===== src/rtl/alu_req_arbiter.sv =====
// alu_req_arbiter: round-robin sharing of one fixed-latency registered ALU between two requesters
module alu_req_arbiter #(
    parameter int WIDTH     = 8,
    parameter int CMD_WIDTH = 4,
    parameter int RES_WIDTH = 16,
    parameter int ALU_LAT   = 2,
    parameter int CNT_WIDTH = 16
) (
    input  logic                 CLK,
    input  logic                 RST,
    input  logic                 REQ0_VALID,
    output logic                 REQ0_READY,
    input  logic [WIDTH-1:0]     REQ0_OPA,
    input  logic [WIDTH-1:0]     REQ0_OPB,
    input  logic                 REQ0_CIN,
    input  logic                 REQ0_MODE,
    input  logic [CMD_WIDTH-1:0] REQ0_CMD,
    input  logic [1:0]           REQ0_INP_VALID,
    input  logic                 REQ1_VALID,
    output logic                 REQ1_READY,
    input  logic [WIDTH-1:0]     REQ1_OPA,
    input  logic [WIDTH-1:0]     REQ1_OPB,
    input  logic                 REQ1_CIN,
    input  logic                 REQ1_MODE,
    input  logic [CMD_WIDTH-1:0] REQ1_CMD,
    input  logic [1:0]           REQ1_INP_VALID,
    output logic                 RSP0_VALID,
    input  logic                 RSP0_READY,
    output logic                 RSP1_VALID,
    input  logic                 RSP1_READY,
    output logic [RES_WIDTH-1:0] RSP_RES,
    output logic [5:0]           RSP_FLAGS,
    output logic [WIDTH-1:0]     ALU_OPA,
    output logic [WIDTH-1:0]     ALU_OPB,
    output logic                 ALU_CIN,
    output logic                 ALU_MODE,
    output logic                 ALU_CE,
    output logic [CMD_WIDTH-1:0] ALU_CMD,
    output logic [1:0]           ALU_INP_VALID,
    input  logic [RES_WIDTH-1:0] ALU_RES,
    input  logic                 ALU_COUT,
    input  logic                 ALU_OFLOW,
    input  logic                 ALU_G,
    input  logic                 ALU_E,
    input  logic                 ALU_L,
    input  logic                 ALU_ERR,
    output logic                 BUSY,
    output logic                 GRANT_ID,
    output logic [CNT_WIDTH-1:0] OP_COUNT
);
    localparam int CW = (ALU_LAT > 1) ? $clog2(ALU_LAT) : 1;
    typedef enum logic [1:0] {IDLE, ISSUE, WAIT, RESP} state_t;
    state_t               state;
    logic [CW-1:0]        cnt;
    logic                 last;
    logic                 any;
    logic                 gnt;
    logic                 drive;
    logic                 rsp_rdy;
    logic [WIDTH-1:0]     h_opa;
    logic [WIDTH-1:0]     h_opb;
    logic                 h_cin;
    logic                 h_mode;
    logic [CMD_WIDTH-1:0] h_cmd;
    logic [1:0]           h_iv;
    assign any   = REQ0_VALID | REQ1_VALID;
    // on a tie the requester that did not win last time gets the ALU
    assign gnt   = (REQ0_VALID & REQ1_VALID) ? ~last : REQ1_VALID;
    assign REQ0_READY = (state == IDLE) & any & ~gnt;
    assign REQ1_READY = (state == IDLE) & gnt;
    assign drive = (state == ISSUE) | (state == WAIT);
    assign ALU_CE        = drive;
    assign ALU_OPA       = drive ? h_opa  : '0;
    assign ALU_OPB       = drive ? h_opb  : '0;
    assign ALU_CIN       = drive & h_cin;
    assign ALU_MODE      = drive & h_mode;
    assign ALU_CMD       = drive ? h_cmd  : '0;
    assign ALU_INP_VALID = drive ? h_iv   : '0;
    assign RSP0_VALID = (state == RESP) & ~GRANT_ID;
    assign RSP1_VALID = (state == RESP) & GRANT_ID;
    assign rsp_rdy    = GRANT_ID ? RSP1_READY : RSP0_READY;
    assign BUSY       = state != IDLE;
    always_ff @(posedge CLK or posedge RST) begin
        if (RST) begin
            state     <= IDLE;
            cnt       <= '0;
            last      <= 1'b1;
            GRANT_ID  <= 1'b0;
            OP_COUNT  <= '0;
            RSP_RES   <= '0;
            RSP_FLAGS <= '0;
            h_opa     <= '0;
            h_opb     <= '0;
            h_cin     <= 1'b0;
            h_mode    <= 1'b0;
            h_cmd     <= '0;
            h_iv      <= '0;
        end else begin
            case (state)
                IDLE: if (any) begin
                    h_opa    <= gnt ? REQ1_OPA       : REQ0_OPA;
                    h_opb    <= gnt ? REQ1_OPB       : REQ0_OPB;
                    h_cin    <= gnt ? REQ1_CIN       : REQ0_CIN;
                    h_mode   <= gnt ? REQ1_MODE      : REQ0_MODE;
                    h_cmd    <= gnt ? REQ1_CMD       : REQ0_CMD;
                    h_iv     <= gnt ? REQ1_INP_VALID : REQ0_INP_VALID;
                    GRANT_ID <= gnt;
                    last     <= gnt;
                    state    <= ISSUE;
                end
                ISSUE: begin
                    cnt   <= CW'(ALU_LAT - 1);
                    state <= WAIT;
                end
                WAIT: if (cnt == '0) begin
                    RSP_RES   <= ALU_RES;
                    RSP_FLAGS <= {ALU_ERR, ALU_L, ALU_E, ALU_G, ALU_OFLOW, ALU_COUT};
                    state     <= RESP;
                end else begin
                    cnt <= cnt - 1'b1;
                end
                RESP: if (rsp_rdy) begin
                    OP_COUNT <= OP_COUNT + 1'b1;
                    state    <= IDLE;
                end
            endcase
        end
    end
endmodule


===== config.mk =====
export PLATFORM = ihp-sg13g2
export DESIGN_NAME = alu_req_arbiter
export DESIGN_NICKNAME = d
export VERILOG_FILES = /design/src/rtl/alu_req_arbiter.sv
export SDC_FILE = /design/constraint.sdc
export NUM_CORES = 1
export LEC_CHECK = 0
export BUFFER_PORTS_ARGS = -buffer_cell sg13g2_buf_2
export CAP_MARGIN = 20
export CORE_MARGIN = 20
export CORE_UTILIZATION = 53
export CTS_BUF_LIST = sg13g2_buf_4 sg13g2_buf_8
export DETAILED_ROUTE_END_ITERATION = 7
export PLACE_DENSITY = 0.89
export SLEW_MARGIN = 40
export SYNTH_ARGS = -nofsm -noshare
export SYNTH_HDL_FRONTEND = slang
export SYNTH_SLANG_ARGS = --single-unit

===== constraint.sdc =====
create_clock -name CLK -period 3.63 [get_ports CLK]
set_input_delay 0.9075 -clock CLK [delete_from_list [all_inputs] [get_ports CLK]]
set_output_delay 0.9075 -clock CLK [all_outputs]
set_load 0.1 [all_outputs]

## Word level (Yosys, flattened, before mapping)

Cells that the tools add are included.

- Input port bits: 76
- Output and inout port bits: 69
- Word-level logic and storage cells: 60
- Bits in registers: 67

- Bitwise operators: 14
- Reductions and logical operators: 7
- Add/subtract/negate cells: 2
- Mux-type cells: 18
- Eq/ne operators: 6

Operator list:

| cell | count |
|---|---|
| 8-bit two-way mux | 4 |
| 16-bit by 1-bit adder with 16-bit output (second input constant) | 1 |
| 2-bit two-way mux | 5 |
| 1-bit AND | 8 |
| 4-bit two-way mux | 2 |
| 2-bit case mux with 4 select lines | 1 |
| 2-bit != test (second input constant) | 3 |
| 2-bit AND reduction | 3 |
| 1-bit two-way mux | 5 |
| 2-bit == test (second input constant) | 2 |
| 1-bit inverter | 4 |
| 2-bit nonzero test | 2 |
| 3-bit AND reduction | 1 |
| 2-bit by 1-bit == test with 1-bit output (second input constant) | 1 |
| 2-bit zero test | 1 |
| 1-bit OR | 2 |
| 1-bit case mux with 2 select lines | 1 |
| 1-bit subtractor (second input constant) | 1 |

## Logic depth before layout (Yosys ltp)

Gate-level depths: netlist (run 1).

- Depth in word-level cells: 4
- Gate-level depth with buffers: 6
- Mapped depth without buffers: 4

## Worst setup path after synthesis (run 1)

OpenSTA, ideal clock, no wires.

- Path kind: reg-to-output
- From: register state[0]
- To: output ALU_CMD[0]
- Path slack: 1.378 ns
- Data arrival time: 1.344 ns
- Cell stages (with the launch flop): 4
- Buffers on the path: 1
- Data required time: 2.723 ns
- Cell sequence: dfrbpq_1 xor2_1 buf_1 and2_1

- Longest elaborated chain between the ends: 3
- Elaborated cells on any way between the ends: 4
- Classes of those cells: eq/ne: 2; mux: 1; bitwise: 1

RTL lines:

| what | RTL line | text |
|---|---|---|
| start: declaration | 53 | `state_t state;` |
| start signal: assignment | 85 | `state <= IDLE;` |
| start signal: assignment | 109 | `state <= ISSUE;` |
| start signal: assignment | 113 | `state <= WAIT;` |
| 2-bit by 1-bit == test with 1-bit output or 2-bit == test (tied branches) | 71 | `assign drive = (state == ISSUE) \| (state == WAIT);` |
| 1-bit OR (*) | 71 |  |
| via ALU_CE | 37 | `output logic ALU_CE,` |
| 4-bit two-way mux (*) | 77 | `assign ALU_CMD = drive ? h_cmd : '0;` |
| end: declaration | 38 | `output logic [CMD_WIDTH-1:0] ALU_CMD,` |

The timed path passes the listed nets; every way through them passes the cells marked *.

## Final worst setup path (run 1)

- From: register state[1]
- To: output ALU_INP_VALID[0]

- Longest elaborated chain between the ends: 3
- Elaborated cells on any way between the ends: 4
- Classes of those cells: eq/ne: 2; mux: 1; bitwise: 1

RTL lines:

| what | RTL line | text |
|---|---|---|
| 2-bit by 1-bit == test with 1-bit output or 2-bit == test (tied branches) | 71 |  |
| 1-bit OR (*) | 71 |  |
| 2-bit two-way mux (*) | 78 | `assign ALU_INP_VALID = drive ? h_iv : '0;` |
| end: declaration | 39 | `output logic [1:0] ALU_INP_VALID,` |

Mark *: on every way between the ends. The rest lies on a longest branch, timed or not.

==> results.toml, run 1 <==
[placement]
place_inst = 419
place_area_mm2 = 0.00672
place_ws_ns = 1.23
numPortBuffers = 144
hpwl_mm = 10.3
routabilityCongestion = 0.603

[route]
ant_nets = 0
drtIter0Drc = 140
avgViaCountPerCell = 5.65
remaining_drc_errors = 0
num_vias = 2538
wire_per_inst_um = 28.5
dr.pass1.iters = 4
drt-total-wl_mm = 12.8

[floorplanning]
pin_count = 145
n_tap_cell = 0
die_h_um = 141
core-area_mm2 = 0.00948
die_w_um = 141
fp.dieArea_mm2 = 0.0198
start_util_pct = 56.9
rows = 25

[global_routing]
track_usage_pct = 8.96
grt_overflow_total = 0
antenna_found_initial = 0
grt_pass1_wl_mm = 19.0
grt_max_degree = 17
grt_pass1_vias = 2603

[critical_path]
crit_start = "state[1]"
critPathRequiredTime_ns = 2.72
regToRegStartpoint = "state[1]"
start_kind = "flop"
worstRegToRegCells = 7
path_max_fanout = 8
critical_path_class = "flop to output port"
crit_end = "ALU_INP_VALID[0]"
reg2reg_slack_ns = 2.10
worstPathArrival_ns = 1.56
cp-end-kind = "output port"
r2r_end = "h_iv[1]"

[power]
power_density_mw_per_mm2 = 552
irDropWorstVdd_mv = 6.69
p_leak_nw = 202

[clock_tree]
cts-root-buf = "buf_4"
holdBufCountCts = 0
cts_max_path_buffers = 2
cts_made_buffers = 17
cts_max_level = 4
clk_pin_slew_worst_paths_ns = 0.03
post_cts_resized = 0
cts_tree = "done"
clock_sinks = 67
cts_setup_buffers = 0
clock_latency_ns = 0.33

[final_layout]
seq_area_mm2 = 0.00328
diodes = 0
final_layout_size_suffix_gt1_share_pct = 36.7
syn_to_final_growth_pct = 33.2
nets = 514
stdcell_area_mm2 = 0.00718
n_fill_cell = 399
multi_input_area_mm2 = 0.00192
instances_no_fill = 449

[synthesis]
synth.largest_area_cell = "dfrbpq_1"
ys_seq_elements = 67
ys_types = 24
synth_nets = 341
syn_area_mm2 = 0.00539
ys_warn_count = 1
ys_seq_area_share_pct = 60.9
syn_inst = 265
syn_area_per_cell_um2 = 20.3
netlist_top_cells_area = "dfrbpq_1 (61%), mux2_1 (7.4%), nand2_1 (7.3%)"
yosysTopAreaCellShare_pct = 60.9

[timing]
skew_ns = 0.00223
fin_setup_tns_ns = 0
rsz0062_at_grt = "false"
period_share_pct = 68.0
setup_slack_ns = 1.16
setup_viol = 0
hold_violations = 0
fmax_mhz = 405
max_slew_margin_pct = 83.1
drv_fanout = 1
worst_slew_pin_slew_ns = 0.423
layout_min_cycle_time_ns = 2.47
slew_violations = 0

[outcome]
violations = "fanout limit"
run_status = "complete, but fails checks"

[min_path]
hp-class = "flop to flop"

[job]
maxCapViolCount = 0
-- cell usage in the layout (no fill, tap or decap), types with 2 or more instances in the layout --
| master | count |
|---|---|
| buf_2 | 144 |
| dfrbpq_1 | 67 |
| nand2_1 | 54 |
| and2_1 | 27 |
| buf_1 | 25 |
| a22oi_1 | 24 |
| mux2_1 | 22 |
| inv_1 | 18 |
| buf_8 | 16 |
| xnor2_1 | 11 |
| nor2_1 | 6 |
| xor2_1 | 6 |
| nand4_1 | 5 |
| nand2b_1 | 4 |
| and3_1 | 3 |
| a21o_1 | 3 |
| o21ai_1 | 2 |
| nand3_1 | 2 |
| and4_1 | 2 |
| nor3_1 | 2 |
| nor4_2 | 2 |
-- worst max-delay path, stage by stage, from the launching register on --
cell and delay, ns:
dfrbpq_1 0.26, xor2_1 0.21, buf_1 0.21, buf_1 0.20
and2_1 0.13, buf_2 0.22
-- cells in the mapped netlist --
library cell and n:
buf_2 5, mux2_1 22, and3_1 3, nand4_1 5, a22oi_1 24, nor2_2 1, nor2_1 6, a21o_1 3
xor2_1 6, mux2_2 1, nand3_1 2, nor4_2 2, inv_1 5, nand2_1 54, buf_1 4, o21ai_1 2
and2_1 27, dfrbpq_1 67, nor3_1 2, nor2b_1 1, and4_1 2, buf_4 6, xnor2_1 11, nand2b_1 4
-- per-stage QoR --
| stage | utilization, % | hold WS (ns) | power (mW) |
|---|---|---|---|
| global route | 75.8 | 0.299 | 4.10 |
| detailed placement | 70.9 | 0.272 | 3.42 |
| floorplan | - | 0.260 | 3.02 |
| finish | 75.8 | 0.280 | 3.96 |
| CTS | 75.8 | 0.281 | 3.99 |
| global placement | 70.9 | 0.269 | 3.39 |
-- worst min path at each step --
| stage | endpoint | cells past startpoint | start |
|---|---|---|---|
| after floorplan | h_cin | 2 | h_cin |
| after global placement | h_opb[1] | 2 | h_opb[1] |
| after detailed placement | h_iv[0] | 2 | h_iv[0] |
| after CTS | h_opa[7] | 2 | h_opa[7] |
| after global routing | h_iv[0] | 2 | h_iv[0] |
| final | h_opa[7] | 2 | h_opa[7] |
-- layer usage --
layer / wire length [um] / GRT usage (%) / vias to the layer above
Metal1: - / - / 1312
Metal2: 6820 / 23.4 / 1169
Metal3: 5530 / 13.4 / 57
Metal4: 456 / 0.380 / 0
Metal5: 0 / 0 / -
-- flip-flops by register name, summed over array words and instances (netlist names), 2 cells and up --
| signal | count |
|---|---|
| h_opa | 8 |
| h_opb | 8 |
| OP_COUNT | 16 |
| RSP_RES | 16 |
| h_iv | 2 |
| state | 2 |
| RSP_FLAGS | 6 |
| h_cmd | 4 |
-- final cells by class --
cell class              count  area share, %
flip-flops and latches     67           45.7
inverters                   5          0.379
multi-input cells         178           26.8
clock buffers              17           5.46
clock inverters            13          0.985
repair buffers            169           20.7
-- power by group --
part / switching (mW) / internal (mW)
registers: 0.112 / 1.41
clock network: 0.208 / 0.342
logic: 1.45 / 0.448
total: 1.77 / 2.20
-- cell families after synthesis --
| group | Yosys count | share of synthesized area (%) |
|---|---|---|
| AOI/OAI and AO/OA | 29 | 5.87 |
| muxes | 23 | 7.77 |
| xor gates and xnor gates | 17 | 4.58 |
| DFF | 67 | 60.9 |
| and+or+nand+nor | 109 | 17.4 |
| buffers and inverters | 20 | 3.50 |
Note: power is estimated with default switching activity, not from simulation.
==> run 2: changes to the inputs <==
--- a/config.mk
+++ b/config.mk
@@ -8,10 +8,10 @@
 export BUFFER_PORTS_ARGS = -buffer_cell sg13g2_buf_2
 export CAP_MARGIN = 20
 export CORE_MARGIN = 20
-export CORE_UTILIZATION = 53
+export CORE_UTILIZATION = 45
 export CTS_BUF_LIST = sg13g2_buf_4 sg13g2_buf_8
 export DETAILED_ROUTE_END_ITERATION = 7
-export PLACE_DENSITY = 0.89
+export PLACE_DENSITY = 0.8
 export SLEW_MARGIN = 40
 export SYNTH_ARGS = -nofsm -noshare
 export SYNTH_HDL_FRONTEND = slang
==> constraint.sdc (replaced) <==
create_clock -name CLK -period 2.25 [get_ports CLK]
set_input_delay 0.5625 -clock CLK [delete_from_list [all_inputs] [get_ports CLK]]
set_output_delay 0.5625 -clock CLK [all_outputs]
set_load 0.1 [all_outputs]
==> run 2 against run 1 <==
  * The run still ends with fanout limit unresolved
  * Flip-flop and latch count unchanged
  * Worst hold slack about the same
  * Clock power up 61%
  * Via count down 2.2%
  * Non-clock buffer count up 3
  * Routed wire length down 1.2%
  * Critical path depth unchanged
  * Global-route usage down 1.1 points
  * First-iteration DRC count up 0.71%
  * Die area up 13%
  * Combinational power up 62%
  * Largest cell class unchanged
==> results.toml, run 2 (synthesis results as in run 1) <==
[route]
dr.pass1.iters = 4
ant_nets = 0
num_vias = 2483
drtIter0Drc = 141
avgViaCountPerCell = 5.49
drt-total-wl_mm = 12.6
remaining_drc_errors = 0
wire_per_inst_um = 28.0

[global_routing]
grt_max_degree = 17
track_usage_pct = 7.91
grt_pass1_vias = 2560
grt_pass1_wl_mm = 18.8
grt_overflow_total = 0
antenna_found_initial = 0

[clock_tree]
cts_max_level = 4
cts_tree = "done"
cts_setup_buffers = 0
clock_latency_ns = 0.33
cts-root-buf = "buf_4"
clk_pin_slew_worst_paths_ns = 0.03
holdBufCountCts = 0
clock_sinks = 67
post_cts_resized = 0
cts_made_buffers = 17
cts_max_path_buffers = 2

[timing]
period_share_pct = 88.7
layout_min_cycle_time_ns = 2.00
skew_ns = 0.00372
rsz0062_at_grt = "false"
slew_violations = 0
drv_fanout = 1
max_slew_margin_pct = 82.3
fin_setup_tns_ns = 0
worst_slew_pin_slew_ns = 0.443
fmax_mhz = 501
hold_violations = 0
setup_viol = 0

[critical_path]
crit_start = "state[1]"
worstPathArrival_ns = 1.43
critPathMostFrequentCell = "buf_1"
crit_family = "buffers and inverters"
path_buf_inv = 3
path_max_fanout = 8
slowest_stage = "dfrbpq_1"
reg2reg_slack_ns = 0.70
critPathRequiredTime_ns = 1.69
r2r_end = "h_cmd[2]"
crit_cells = 5
critPathMaxStageDelay_ns = 0.24
crit_end = "ALU_CMD[3]"
cp-end-kind = "output port"
worstRegToRegCells = 7
cp_cell_sequence = "xor2_1 -> buf_1 -> buf_1 -> and2_1 -> buf_2"
critical_path_class = "flop to output port"
start_kind = "flop"
regToRegStartpoint = "state[0]"

[final_layout]
mostFrequentLayoutCell = "buf_2"
final_layout_size_suffix_gt1_share_pct = 36.7
diodes = 0
reg.largest.list = "OP_COUNT: 16 flops, RSP_RES: 16 flops"
stdcell_area_mm2 = 0.00720
syn_to_final_growth_pct = 33.6
nets = 517
layout_common_cells = "buf_2 (145), dfrbpq_1 (67), nand2_1 (54), and2_1 (27), buf_1 (27)"

[outcome]
violations = "fanout limit"
run_status = "complete, but fails checks"

[floorplanning]
die_h_um = 149
pin_count = 145
n_tap_cell = 0
core-area_mm2 = 0.0115
start_util_pct = 46.8
fp.dieArea_mm2 = 0.0223
die_w_um = 149
rows = 28

[placement]
place_area_mm2 = 0.00673
routabilityCongestion = 0.594
numPortBuffers = 144
hpwl_mm = 10.4

[power]
power_density_mw_per_mm2 = 888
irDropWorstVdd_mv = 14.4
p_leak_nw = 319

[job]
maxCapViolCount = 0

[min_path]
hp-class = "flop to flop"
run 2: per-layer routing:
metal   up-vias  track usage [%]  wire (um)
Metal1     1320                -          -
Metal3       37             10.8       5100
Metal2     1126             22.3       7360
Metal5        -                0          0
Metal4        0                0        179
run 2: layout make-up:
type                       instances  area (um2)
sequential                        67        3280
multi-input combinational        178        1920
timing repair buffer             172        1510
inverter                           5        27.2
clock inverter                    13        70.8
clock buffer                      17         392
fill                             587        4330
run 2: through the flow:
| stage | power [mW] | util (%) | hold WS (ns) | worst slack [ns] | instances |
|---|---|---|---|---|---|
| global route | 6.64 | 62.5 | 0.295 | 0.148 | 452 |
| finish | 6.40 | 62.5 | 0.280 | 0.253 | 452 |
| CTS | 6.43 | 62.4 | 0.281 | 0.105 | 450 |
| global placement | 5.48 | 58.3 | 0.267 | 0.505 | 420 |
| floorplan | 4.88 | - | 0.260 | 0.309 | 265 |
| detailed placement | 5.53 | 58.3 | 0.272 | 0.464 | 420 |
run 2: how the worst min path moves through the flow:
stage,depth (start not counted),from,end
6_report,1,OP_COUNT[15],OP_COUNT[15]
5_1_grt,2,h_opb[1],h_opb[1]
4_1_cts,2,h_cmd[0],h_cmd[0]
3_5_place_dp,2,h_cmd[0],h_cmd[0]
3_3_place_gp,1,OP_COUNT[15],OP_COUNT[15]
2_1_floorplan,2,h_cin,h_cin
run 2: power by group:
group          total (mW)  switching, mW  internal, mW
Clock               0.886          0.333         0.552
Sequential           2.46          0.187          2.27
Combinational        3.06           2.33         0.735
Total                6.40           2.85          3.56
